### config.mk
export PLATFORM = asap7
export DESIGN_NAME = sample_player
export DESIGN_NICKNAME = d
export VERILOG_FILES = /design/src/rtl/player_pkg.sv /design/src/rtl/sample_player_tick.sv /design/src/rtl/sample_player.sv
export SDC_FILE = /design/constraint.sdc
export NUM_CORES = 1
export LEC_CHECK = 0
export CORE_MARGIN = 1
export CORE_UTILIZATION = 50
export CORNER = WC
export DETAILED_ROUTE_END_ITERATION = 8
export DONT_BUFFER_PORTS = 1
export GPL_ROUTABILITY_DRIVEN = 0
export GPL_TIMING_DRIVEN = 0
export HOLD_SLACK_MARGIN = 15.0
export PLACE_DENSITY = 0.66
export SYNTH_ARGS = -nofsm -noshare
export SYNTH_HDL_FRONTEND = slang
export SYNTH_HIERARCHICAL = 1
export SYNTH_MINIMUM_KEEP_SIZE = 0
export SYNTH_SLANG_ARGS = --single-unit
### constraint.sdc
# times in ps, capacitances in fF
create_clock -name i_clk -period 1740 [get_ports i_clk]
set_clock_uncertainty 15 [all_clocks]
set_input_delay 348 -clock i_clk [delete_from_list [all_inputs] [get_ports i_clk]]
set_output_delay 348 -clock i_clk [all_outputs]
set_load 5 [all_outputs]
### src/rtl/player_pkg.sv
// Shared types and default widths for the sample playback path.
package player_pkg;

    localparam int unsigned ADDR_W = 20;
    localparam int unsigned DATA_W = 8;

    typedef enum logic [2:0] {
        IDLE,
        FETCH,
        WAIT,
        HOLD,
        DONE
    } state_t;

endpackage

### src/rtl/sample_player_tick.sv
// Free-running modulo counter that marks the last cycle of every sample period.
module tick_divider #(
    parameter int unsigned TICK_DIV = 1134
) (
    input  logic i_clk,
    input  logic i_rst,
    input  logic i_clr,
    output logic o_tick
);

    localparam int unsigned CNT_W = (TICK_DIV > 1) ? $clog2(TICK_DIV) : 1;
    localparam logic [CNT_W-1:0] CNT_MAX = CNT_W'(TICK_DIV - 1);

    logic [CNT_W-1:0] cnt;
    logic [CNT_W-1:0] cnt_next;

    // Next count: clear restarts the period, otherwise wrap at CNT_MAX.
    always_comb begin
        cnt_next = cnt;
        if (i_clr) begin
            cnt_next = '0;
        end else if (cnt == CNT_MAX) begin
            cnt_next = '0;
        end else begin
            cnt_next = cnt + CNT_W'(1);
        end
    end

    // Counter and registered tick (tick is high while the count sits at CNT_MAX).
    always_ff @(posedge i_clk or negedge i_rst) begin
        if (!i_rst) begin
            cnt    <= '0;
            o_tick <= 1'b0;
        end else begin
            cnt    <= cnt_next;
            o_tick <= (cnt_next == CNT_MAX);
        end
    end

endmodule

### src/rtl/sample_player.sv
// Plays stored samples from address 0, one per sample period, single-shot or looping.
module sample_player #(
    parameter int unsigned ADDR_W   = player_pkg::ADDR_W,
    parameter int unsigned DATA_W   = player_pkg::DATA_W,
    parameter int unsigned TICK_DIV = 1134
) (
    input  logic              i_clk,
    input  logic              i_rst,
    input  logic              i_start,
    input  logic              i_stop,
    input  logic              i_loop,
    input  logic [ADDR_W-1:0] i_len,
    output logic [ADDR_W-1:0] o_addr,
    output logic              o_rd,
    input  logic [DATA_W-1:0] i_data,
    output logic [DATA_W-1:0] o_data,
    output logic              o_valid,
    output logic              o_busy,
    output logic              o_done
);

    import player_pkg::*;

    state_t            state;
    state_t            next_state;

    logic [ADDR_W-1:0] len_q;
    logic              loop_q;
    logic [DATA_W-1:0] prefetch;

    logic [ADDR_W-1:0] addr_d;
    logic [ADDR_W-1:0] len_d;
    logic              loop_d;
    logic [DATA_W-1:0] prefetch_d;
    logic [DATA_W-1:0] data_d;
    logic              valid_d;
    logic              done_d;
    logic              rd_d;
    logic              busy_d;

    logic              tick;
    logic              accept;
    logic              is_last;
    logic              tick_hit;

    assign accept   = (state == IDLE) && i_start && !i_stop && (i_len != '0);
    assign is_last  = (o_addr == (len_q - ADDR_W'(1)));
    assign tick_hit = (state == HOLD) && tick && !i_stop;

    // Sample-period timebase, re-phased on every accepted start.
    tick_divider #(
        .TICK_DIV (TICK_DIV)
    ) u_tick (
        .i_clk  (i_clk),
        .i_rst  (i_rst),
        .i_clr  (accept),
        .o_tick (tick)
    );

    // State register.
    always_ff @(posedge i_clk or negedge i_rst) begin
        if (!i_rst) begin
            state <= IDLE;
        end else begin
            state <= next_state;
        end
    end

    // Next-state logic; stop overrides every transition out of a busy state.
    always_comb begin
        next_state = state;
        case (state)
            IDLE:  if (accept) next_state = FETCH;
            FETCH: next_state = WAIT;
            WAIT:  next_state = HOLD;
            HOLD: begin
                if (tick) begin
                    next_state = (is_last && !loop_q) ? DONE : FETCH;
                end
            end
            DONE:  next_state = IDLE;
            default: next_state = IDLE;
        endcase
        if ((state != IDLE) && i_stop) begin
            next_state = IDLE;
        end
    end

    // Next values of the datapath and registered outputs.
    always_comb begin
        addr_d     = o_addr;
        len_d      = len_q;
        loop_d     = loop_q;
        prefetch_d = prefetch;
        data_d     = o_data;
        rd_d       = (next_state == FETCH);
        busy_d     = (state != IDLE);
        valid_d    = tick_hit;
        done_d     = (state == DONE) && !i_stop;

        if (accept) begin
            addr_d = '0;
            len_d  = i_len;
            loop_d = i_loop;
        end

        if (state == WAIT) begin
            prefetch_d = i_data;
        end

        if (tick_hit) begin
            data_d = prefetch;
            if (!is_last) begin
                addr_d = o_addr + ADDR_W'(1);
            end else if (loop_q) begin
                addr_d = '0;
            end
        end
    end

    // Output and datapath registers.
    always_ff @(posedge i_clk or negedge i_rst) begin
        if (!i_rst) begin
            o_addr   <= '0;
            len_q    <= '0;
            loop_q   <= 1'b0;
            prefetch <= '0;
            o_data   <= '0;
            o_rd     <= 1'b0;
            o_busy   <= 1'b0;
            o_valid  <= 1'b0;
            o_done   <= 1'b0;
        end else begin
            o_addr   <= addr_d;
            len_q    <= len_d;
            loop_q   <= loop_d;
            prefetch <= prefetch_d;
            o_data   <= data_d;
            o_rd     <= rd_d;
            o_busy   <= busy_d;
            o_valid  <= valid_d;
            o_done   <= done_d;
        end
    end

endmodule

### Word-level counts from Yosys, hierarchy flattened

Index checks and enable logic that the tools add are counted.

* add/subtract/negate cells: 3
* equal/unequal tests: 8
* multiplexer cells: 11
* reductions and logical operators: 13

Operators with widths (number)
* 20-bit two-way mux: 4
* 11-bit == test, second input constant: 2
* 11-bit two-way mux: 2
* 20-bit by 1-bit adder with 20-bit output, second input constant: 1
* 20-bit == test: 1
* 20-bit nonzero test: 1
* 20-bit by 1-bit subtractor with 20-bit output, second input constant: 1
* 3-bit two-way mux: 4
* 3-bit case mux with 4 select lines: 1
* 11-bit by 1-bit adder with 11-bit output, second input constant: 1
* 1-bit logical AND: 8
* 3-bit by 1-bit == test with 1-bit output, second input constant: 2
* 3-bit by 2-bit == test with 1-bit output, second input constant: 2
* 3-bit == test, second input constant: 1
* 3-bit logical NOT: 1
* 3-bit nonzero test: 1
* 1-bit logical NOT: 2

* flip-flop bits (word level): 76
* input bits: 33
* output and inout port bits: 32
* logic and storage cells: 47

### Depth between registers and ports, before layout

Gate-level depths: netlist (run 1).

* depth after elaboration: 8
* depth in mapped cells: 11
* depth with buffers taken out: 10

### Hierarchy

Netlist (run 1), hierarchy kept.

By module, submodules not included
* sample_player: times used 1, cells an instance 388, area each 56.060 um^2, seq. area each 24.261 um^2
* tick_divider: times used 1, cells an instance 62, area each 9.696 um^2, seq. area each 4.549 um^2

### Worst setup path after synthesis (run 1)

Ideal clock, no wire load.

* path kind: input-to-reg
* from: input i_len[9]
* to: register u_tick.o_tick
* library setup time: 11.7 ps
* arrival time: 861.0 ps
* data required time: 1713.3 ps
* path slack: 852.2 ps
* cell stages on the path: 11
* path buffers: 1
* path through: OR4x1 > OR5x1 > OR5x1 > NOR2x1 > OR4x1 > BUFx2 > INVx1 > AO21x1 > NOR3x1 > OAI22x1 > AND5x2

* word-level cells in the longest chain between the ends: 4

RTL lines
* from (decl): RTL line sample_player.sv:12 `input logic [ADDR_W-1:0] i_len,`
* 20-bit nonzero test: RTL line sample_player.sv:46 `assign accept = (state == IDLE) && i_start && !i_stop && (i_len != '0);`
* 1-bit logical AND: RTL line sample_player.sv:46
* net accept: RTL line sample_player.sv:42 `logic accept;`
* 11-bit two-way mux: RTL line sample_player_tick.sv:20 `if (i_clr) begin`
* 11-bit == test: RTL line sample_player_tick.sv:36 `o_tick <= (cnt_next == CNT_MAX);`
* to (signal assigned): RTL line sample_player_tick.sv:36
* to (decl): RTL line sample_player_tick.sv:8 `output logic o_tick`

The timed path passes the listed nets, and every way through them passes these cells.
A chain may end at the register's enable or synchronous reset.

### Worst setup path in the final report (run 1)

Ends and elaborated chain as after synthesis.

==> results_dict.tcl, run 1 <==
set metrics [dict create \
    cap_viol_max_count 0 \
    syn_area_per_cell_um2 0.146 \
    layout_common_cells "DFFASRHQNx1, TIEHIx1, INVx1" \
    peakVddDrop_mv 0.801 \
    min_period_over_period_pct 48.0 \
    cts_resized 0 \
    m2_length_um 515 \
    cpPeakStageDelay_ps 80 \
    grt_first_pass_wirelength_um 2050 \
    path_delay_family "simple AND/OR/NAND/NOR gates" \
    synthCells 450 \
    cts_buffer_depth 2 \
    rows 42 \
    pwr-share-seq_pct 43.1 \
    wl_um 1290 \
    p_leak_nw 686 \
    dp_hpwl_um 941 \
    switching_share_pct 36.2 \
    hold_buffers 0 \
    wl_per_cell_um 2.06 \
    clkTransAtPathRegs_ps 41 \
    initial_utilization_pct 50.9 \
    root_buffer "BUFx4" \
    min_path_type "register to register" \
    setup_viol 0 \
    finalSetupTns_ps 0 \
    die_y_um 13.5 \
    die_w_um 13.5 \
    comb_power_share_pct 35.4 \
    via_per_inst 7.10 \
    nNetsFinal 568 \
    syn2layout_area_growth_pct 11.7 \
    yosys_register_bits 76 \
    grtUsageTotal_pct 8.92 \
    dpl-instance-area_um2 71.4 \
    drt_pre_antenna_iters 3 \
    m4_length_um 132 \
    worstPathArrival_ps 909 \
    fmax_ghz 1.20 \
    status "completed" \
    slew_viol_final 0 \
    startpoint_type "primary input" \
    design.core.area_um2 129 \
    grt_pass1_vias 4022 \
    globalRouteOverflowTotal 0 \
    diodes 0 \
    drive_gt1_share_pct 27.2 \
    fin_util_pct 56.8 \
    clkLatencyLatePin_ps 96 \
    ys_seq_area_share_pct 43.8 \
    powerDensity_mw_per_mm2 1780 \
    cts_buffers 9 \
    finalCriticalPeriod_ps 836 \
    postCtsSetupBuffers 0 \
    hold_viol_final 0 \
    drtAntennaViolNets 0 \
    netlist_area_um2 65.8 \
    slew_headroom_pct 48.8 \
    worst_pin_slew_ps 164 \
    p_switching_uw 47.2 \
    cp-end-kind "register" \
    crit_required_ps 1813 \
    htree_levels 3 \
    m3WireLength_um 582 \
    crit_chain "OR4x1 -> OR5x1 -> OR5x1 -> NOR2x1 -> OR4x1 -> BUFx2 -> INVx1 -> AO21x1 -> NOR3x1 -> OAI22x1 -> AND5x2" \
    first_iter_violations 199 \
    crit_buf_inv 2 \
    portBuffers 0 \
    p_int_uw 82.6 \
    final_cells 624 \
    io_pins 65 \
    crit_fanout 10 \
    numClockSinks 76 \
    critical-path-slowest-cell "OR5x1" \
    cts_tree "built" \
    criticalPathCategory "primary input to register" \
    dr_total_vias 4433 \
    top_layer "M5" \
    rsz0062_at_grt "no" \
    grt_max_degree 77 \
    yosys_warnings 33 \
    stdcell_area_um2 73.5 \
    drc 0 \
    dp.cells 608 \
    die_area_um2 181 \
    synth_cell_type_count 38 \
    clock_power_share_pct 21.5 \
]
worst reg2reg max path, stage by stage (launching register included):
cell and delay [ps]:
DFFASRHQNx1 101, BUFx6f 40, OR4x2 84, OR5x2 111, OR5x2 108, OR4x2 89, OR5x1 89, AND2x2 39
OA21x2 35, AO21x2 38
layout make-up:
class	instances	area, µm²
tie	76	3.32
tap	84	2.45
inverter	53	2.33
fill	697	55.8
sequential	76	28.8
clock inverter	6	0.889
buffer	16	1.34
multi-input combinational	303	33.2
clock buffer	10	1.12
sequential cells by signal (all words and copies together) (netlist names):
signal         count
o_rd               1
o_busy             1
prefetch           8
o_done             1
state              3
len_q             20
o_valid            1
u_tick/cnt        11
o_addr            20
u_tick/o_tick      1
o_data             8
loop_q             1
cell families after synthesis:
family	after synthesis	synth area share [%]
buffers and inverters	69	5.59
other	2	0.133
DFF	76	43.8
xor gates and xnor gates	35	8.54
AOI/OAI and AO/OA	93	15.9
and+or+nand+nor	175	26.0
Yosys cell counts (all sizes together):
| cell type | number | share of area, % |
|---|---|---|
| AOI21 | 3 | 0.53 |
| AND5 | 5 | 1.2 |
| OR5 | 10 | 1.8 |
| NOR2 | 26 | 3.5 |
| OR2 | 5 | 0.71 |
| OAI22 | 1 | 0.22 |
| AO32 | 1 | 0.18 |
| OR4 | 11 | 1.8 |
| OA31 | 1 | 0.33 |
| BUF | 16 | 2.0 |
| NAND3 | 3 | 0.73 |
| OR3 | 10 | 1.3 |
| AO22 | 2 | 0.40 |
| AO21 | 19 | 2.5 |
| DFFASRHQN | 76 | 44 |
| XNOR2 | 21 | 5.1 |
| AND2 | 21 | 2.9 |
| AND3 | 30 | 4.0 |
| TIEHI | 2 | 0.13 |
| OAI21 | 8 | 1.4 |
| AND4 | 13 | 2.0 |
| AOI211 | 2 | 0.53 |
| XOR2 | 14 | 3.4 |
| NAND2 | 35 | 4.7 |
| OA211 | 8 | 1.4 |
| OA21 | 35 | 5.4 |
| INV | 53 | 3.5 |
| NOR3 | 6 | 1.5 |
| AO221 | 13 | 2.9 |
per-stage QoR:
stage | hold slack (ps) | setup slack, ps | total power [mW]
floorplan | 83.3 | 852 | 0.0982
global placement | 89.9 | 804 | 0.102
detailed placement | 91.0 | 803 | 0.103
CTS | 87.0 | 905 | 0.131
global route | 89.9 | 891 | 0.135
finish | 86.3 | 904 | 0.131
power groups by stage:
stage	Clock (mW)	Sequential, mW	Combinational (mW)
3_5_place_dp	0	0.0573	0.0459
2_1_floorplan	0	0.0554	0.0428
3_3_place_gp	0	0.0571	0.0453
4_1_cts	0.0283	0.0563	0.0462
5_1_grt	0.0298	0.0571	0.0484
6_report	0.0281	0.0563	0.0462
metal layers:
metal / global-route usage, % / up-vias
M7: 0 / -
M6: 0 / 0
M5: 3.05 / 0
M4: 3.69 / 47
M3: 16.3 / 240
M2: 21.2 / 2493
M1: - / 1653
worst paths after layout:
kind	endpoint	from	slack, ps	cells past startpoint
max	u_tick/o_tick	i_len[9]	904	11
min	o_data[5]	prefetch[5]	86	2
max reg2reg	o_addr[19]	o_addr[1]	988	9
min reg2reg	o_data[5]	prefetch[5]	86	2
max in group asynchronous	len_q[0]	i_rst	1479	0
min in group asynchronous	o_data[1]	i_rst	197	0
Power figures use the tool's default switching activity.
==> run 2, diff against run 1 <==
--- a/config.mk
+++ b/config.mk
@@ -5,6 +5,7 @@
 export SDC_FILE = /design/constraint.sdc
 export NUM_CORES = 1
 export LEC_CHECK = 0
+export ABC_AREA = 1
 export CORE_MARGIN = 1
 export CORE_UTILIZATION = 50
 export CORNER = WC
==> constraint.sdc (replaced) <==
# times in ps, capacitances in fF
create_clock -name i_clk -period 830 [get_ports i_clk]
set_clock_uncertainty 15 [all_clocks]
set_input_delay 166 -clock i_clk [delete_from_list [all_inputs] [get_ports i_clk]]
set_output_delay 166 -clock i_clk [all_outputs]
set_load 5 [all_outputs]
==> results_dict.tcl, run 2 <==
set metrics [dict create \
    p_switching_uw 154 \
    fin_util_pct 56.4 \
    portBuffers 0 \
    die_area_um2 214 \
    path_delay_family "simple AND/OR/NAND/NOR gates" \
    postCtsSetupBuffers 0 \
    cpPeakStageDelay_ps 135 \
    yosys_register_bits 76 \
    nNetsFinal 709 \
    drive_gt1_share_pct 20.4 \
    grtUsageTotal_pct 8.74 \
    synth_flop_cell "DFFASRHQNx1" \
    clock_power_share_pct 16.3 \
    cap_viol_max_count 0 \
    numClockSinks 76 \
    holdWs_ps 37.2 \
    initial_utilization_pct 51.2 \
    criticalPathCategory "register to register" \
    worst_pin_slew_ps 202 \
    hold_viol_final 0 \
    regToRegStartpoint "len_q[2]" \
    pwr-share-seq_pct 32.5 \
    powerDensity_mw_per_mm2 3960 \
    syn2layout_area_growth_pct 10.3 \
    startpoint_type "register" \
    cts_buffer_depth 2 \
    crit_chain "NAND3x2 -> INVx5 -> NAND2x2 -> NOR2x2 -> AND2x2 -> XOR2x2 -> INVx1 -> NAND3x1 -> NOR2x1 -> NAND2x1 -> BUFx6f -> NAND3x1 -> OAI21x1" \
    status "completed" \
    worstPathArrival_ps 741 \
    r2r_cells 13 \
    cp-end-kind "register" \
    post-place-ws_ps 98.9 \
    finalCriticalPeriod_ps 694 \
    grt_max_degree 73 \
    synth_cell_type_count 32 \
    multiInputGateArea_um2 45.2 \
    wl_um 1470 \
    die_y_um 14.6 \
    setup_viol 0 \
    synth_top_cell_area_share_pct 36.0 \
    dp_hpwl_um 1150 \
    cts_buffers 9 \
    netlist_area_um2 80.0 \
    dr_total_vias 4982 \
    slew_headroom_pct 37.0 \
    yosys_warnings 33 \
    syn_area_per_cell_um2 0.136 \
    drt_pre_antenna_iters 4 \
    regArea_um2 28.8 \
    cp_common_cell "NAND3x1" \
    r2r-end "o_addr[9]" \
    reg2reg_slack_ps 136 \
    layout_common_cells "INVx1, DFFASRHQNx1, TIEHIx1" \
    cts_resized 0 \
    drtAntennaViolNets 0 \
    min_path_type "primary input to async pin" \
    comb_power_share_pct 51.2 \
    min_period_over_period_pct 83.7 \
    io_pins 65 \
    clkLatencyLatePin_ps 96 \
    synthCells 586 \
    peakVddDrop_mv 1.01 \
    design.core.area_um2 156 \
    diodes 0 \
    p_leak_nw 844 \
    grt_first_pass_wirelength_um 2340 \
    stdcell_area_um2 88.2 \
    fmax_ghz 1.44 \
    ys_seq_area_share_pct 36.0 \
    final_common_cell "INVx1" \
    yosys-top-cells-area "DFFASRHQNx1, XOR2x2, NOR2x1, NAND3x1, NAND2x1" \
    slew_viol_final 0 \
    grt_pass1_vias 4803 \
    synth_common_cells "INVx1, DFFASRHQNx1, NOR2x1, NAND2x1, XOR2x2" \
    p_int_uw 195 \
    rsz0062_at_grt "no" \
    via_per_inst 6.45 \
    critical-path-slowest-cell "DFFASRHQNx1" \
    yosys.area.top_type "DFFASRHQNx1" \
    htree_levels 3 \
    first_iter_violations 104 \
    die_w_um 14.6 \
    clkTransAtPathRegs_ps 41 \
    cts_tree "built" \
    root_buffer "BUFx4" \
    switching_share_pct 44.1 \
    rows 46 \
    crit_fanout 10 \
    crit_required_ps 877 \
    dpl-instance-area_um2 85.9 \
    synthArstFlopShare_pct 100 \
    yosysMostFrequentCell "INVx1" \
    n_fill_cell 851 \
    top_regs "len_q: 20 flops, o_addr: 20 flops, u_tick/cnt: 11 flops" \
    wl_per_cell_um 1.90 \
    drc 0 \
    globalRouteOverflowTotal 0 \
    fin_ws_ps 136 \
    finalSetupTns_ps 0 \
    crit_buf_inv 3 \
]
## run 2: cell types whose count changed after synthesis, moves of 25 or more
cell / previous run / this run
INVx1: 52 / 82
NAND3x1: 3 / 36
NOR2x1: 26 / 75
OA21x2: 35 / 9
OAI21x1: 8 / 33
XOR2x2: 14 / 42
## run 2: worst max-delay path by stage
| stage | startpoint | end | depth (start not counted) |
|---|---|---|---|
| floorplan | i_len[13] | u_tick/o_tick | 12 |
| global placement | i_len[13] | u_tick/o_tick | 12 |
| detailed placement | i_len[13] | u_tick/o_tick | 12 |
| CTS | len_q[2] | o_addr[4] | 13 |
| global route | len_q[2] | o_addr[4] | 12 |
| finish | len_q[2] | o_addr[9] | 13 |
## run 2: metrics by stage
stage / power [mW] / std cells
floorplan: 0.277 / 660
global placement: 0.291 / 752
detailed placement: 0.293 / 752
CTS: 0.349 / 770
global route: 0.365 / 773
finish: 0.349 / 773
## run 2: logic make-up after synthesis
logic type / synth area share (%)
AND/OR/NAND/NOR: 33.3
buffers and inverters: 7.37
AO/OA/AOI/OAI: 13.7
flip-flops: 36.0
XOR/XNOR: 9.43
other: 0.109
## run 2: layout make-up
type,instances,area share (%)
plain buffers,22,2.35
clock buffers,10,1.24
clock inverters,6,0.992
inverters,85,4.33
multi-input cells,401,51.2
flip-flops and latches,76,32.7
well taps,92,3.04
tie cells,76,3.77
repair buffers,5,0.413
## run 2: timing repair
action | CTS | global route
hold buffers | 2 | 3
setup endpoints to repair | 0 | 0
endpoints found under the hold margin | 4 | 28
## run 2: power groups by stage
| stage | Sequential, mW | Combinational (mW) | Clock, mW |
|---|---|---|---|
| CTS | 0.114 | 0.178 | 0.0580 |
| detailed placement | 0.116 | 0.177 | 0 |
| finish | 0.113 | 0.179 | 0.0571 |
| floorplan | 0.113 | 0.164 | 0 |
| global placement | 0.115 | 0.175 | 0 |
| global route | 0.115 | 0.189 | 0.0609 |
## run 2: layer usage
metal	vias to the layer above	wire, µm	track usage [%]
M1	1955	-	-
M2	2786	536	18.1
M3	191	736	17.9
M4	50	122	3.18
M5	0	71	3.61
M6	0	0	0
M7	-	0	0
## run 2: worst register-to-register path, delay by kind of cell, from the launching register on
kind                   cells  stage delay, ps
buffers and inverters      3             101
flip-flops                 1             135
AND/OR/NAND/NOR            8             339
AO/OA/AOI/OAI              1              15
XOR/XNOR                   1              55
==> run 3, diff against run 2 <==
--- a/config.mk
+++ b/config.mk
@@ -14,7 +14,7 @@
 export GPL_ROUTABILITY_DRIVEN = 0
 export GPL_TIMING_DRIVEN = 0
 export HOLD_SLACK_MARGIN = 15.0
-export PLACE_DENSITY = 0.66
+export PLACE_DENSITY = 0.68
 export SYNTH_ARGS = -nofsm -noshare
 export SYNTH_HDL_FRONTEND = slang
 export SYNTH_HIERARCHICAL = 1
==> constraint.sdc (replaced) <==
# times in ps, capacitances in fF
create_clock -name i_clk -period 580 [get_ports i_clk]
set_clock_uncertainty 15 [all_clocks]
set_input_delay 116 -clock i_clk [delete_from_list [all_inputs] [get_ports i_clk]]
set_output_delay 116 -clock i_clk [all_outputs]
set_load 5 [all_outputs]
==> results_dict.tcl, run 3 (synthesis results as in run 2) <==
set metrics [dict create \
    rsz0062_at_grt "yes" \
    slew_headroom_pct 42.8 \
    dpl-instance-area_um2 86.0 \
    cp_common_cell "NAND2x2" \
    grt_pass1_vias 5151 \
    crit_chain "NAND3x2 -> INVx5 -> NAND2x2 -> BUFx6f -> XOR2x2 -> NAND2x2 -> OR4x1 -> NOR2x1 -> NAND2x1 -> OAI21x1 -> NAND2x2 -> BUFx6f -> OAI21x1" \
    clkTransAtPathRegs_ps 43 \
    die_area_um2 214 \
    setup_viol 22 \
    multiInputGateArea_um2 46.7 \
    syn2layout_area_growth_pct 19.2 \
    portBuffers 0 \
    final_cells 832 \
    p_leak_nw 962 \
    n_fill_cell 829 \
    drt_pre_antenna_iters 5 \
    drive_gt1_share_pct 29.7 \
    stdcell_area_um2 95.3 \
    worst_pin_slew_ps 183 \
    min_period_over_period_pct 104 \
    wl_per_cell_um 1.86 \
    crit_required_ps 629 \
    regArea_um2 28.8 \
    startpoint_type "register" \
    dp.cells 752 \
    grtUsageTotal_pct 9.14 \
    drtAntennaViolNets 0 \
    die_w_um 14.6 \
    violations "negative setup slack" \
    layout_common_cells "INVx1, DFFASRHQNx1, TIEHIx1" \
    drc 0 \
    status "finished with violations" \
    dp_hpwl_um 1160 \
    dr_total_vias 5272 \
    via_per_inst 6.34 \
    wl_um 1550 \
    critical-path-slowest-cell "DFFASRHQNx1" \
    criticalPathCategory "register to register" \
    worstPathArrival_ps 652 \
    post-place-ws_ps -96.3 \
    cts_tree "built" \
    min_path_type "primary input to register" \
    grt_first_pass_wirelength_um 2470 \
    powerDensity_mw_per_mm2 5700 \
    hold_viol_final 0 \
    nNetsFinal 768 \
    crit_fanout 6 \
    cp-end-kind "register" \
    top_regs "len_q: 20 flops, o_addr: 20 flops, u_tick/cnt: 11 flops" \
    peakVddDrop_mv 1.51 \
    numClockSinks 76 \
    cap_viol_max_count 0 \
    diodes 0 \
    cpPeakStageDelay_ps 118 \
    fin_ws_ps -23.3 \
    slew_viol_final 0 \
    finalCriticalPeriod_ps 603 \
    first_iter_violations 126 \
    cts_buffers 9 \
    initial_utilization_pct 51.2 \
    grt_max_degree 77 \
    htree_levels 3 \
    die_y_um 14.6 \
    root_buffer "BUFx4" \
    globalRouteOverflowTotal 0 \
    design.core.area_um2 156 \
    fmax_ghz 1.66 \
    rows 46 \
    clkLatencyLatePin_ps 97 \
    cts_buffer_depth 2 \
    io_pins 65 \
]
## run 3: worst max-delay path: cells and delay by family (launching register included)
family | cells | cell delay, ps
xor gates and xnor gates | 1 | 38
DFF | 1 | 118
AOI/OAI and AO/OA | 2 | 44
and+or+nand+nor | 7 | 248
buffers and inverters | 3 | 103
## run 3: layout make-up
class / count / share of cell area [%]
Buffer: 20 / 2.02
Clock buffer: 9 / 0.964
Clock inverter: 7 / 1.48
Inverter: 85 / 4.12
Multi-Input combinational cell: 401 / 49.0
Sequential cell: 76 / 30.2
Tap cell: 92 / 2.82
Tie cell: 76 / 3.49
Timing Repair Buffer: 66 / 5.92
## run 3: stage by stage
step	hold WS, ps	total power, mW	util [%]	TNS [ps]
after CTS	17.0	0.543	60.7	-298
after global placement	75.9	0.416	55.0	-2092
after detailed placement	77.0	0.419	55.0	-2223
final	28.5	0.543	61.0	-336
after floorplan	72.0	0.397	-	-777
after global routing	18.6	0.565	61.0	-784
## run 3: worst paths after layout
path                           start  slack, ps        end  depth (start not counted)
max in group asynchronous      i_rst        444   len_q[0]                          2
min                         i_len[1]         28   len_q[1]                          2
min reg2reg                o_addr[6]         77  o_addr[6]                          1
min in group asynchronous      i_rst         34       o_rd                          2
max reg2reg                 len_q[2]        -23  o_addr[3]                         13
max                         len_q[2]        -23  o_addr[3]                         13
## run 3: layer usage
layer	GRT usage [%]	wire, µm	vias up
M1	-	-	2067
M2	19.0	545	2930
M3	19.5	807	220
M4	2.81	126	55
M5	3.18	66	0
M6	0	0	0
M7	0	0	-
## run 3: timing repair
action	4_1_cts	5_1_grt
setup buffers	31	1
cloned	2	0
hold endpoints to repair	108	18
setup endpoints to repair	23	23
hold buffers	31	1
pin swaps	14	10
## run 3: where the power goes
part | switching, mW | total, mW | internal (mW) | leakage (nW)
combinational | 0.165 | 0.304 | 0.138 | 765
clock | 0.0529 | 0.0825 | 0.0296 | 29.1
sequential | 0.0233 | 0.156 | 0.133 | 168
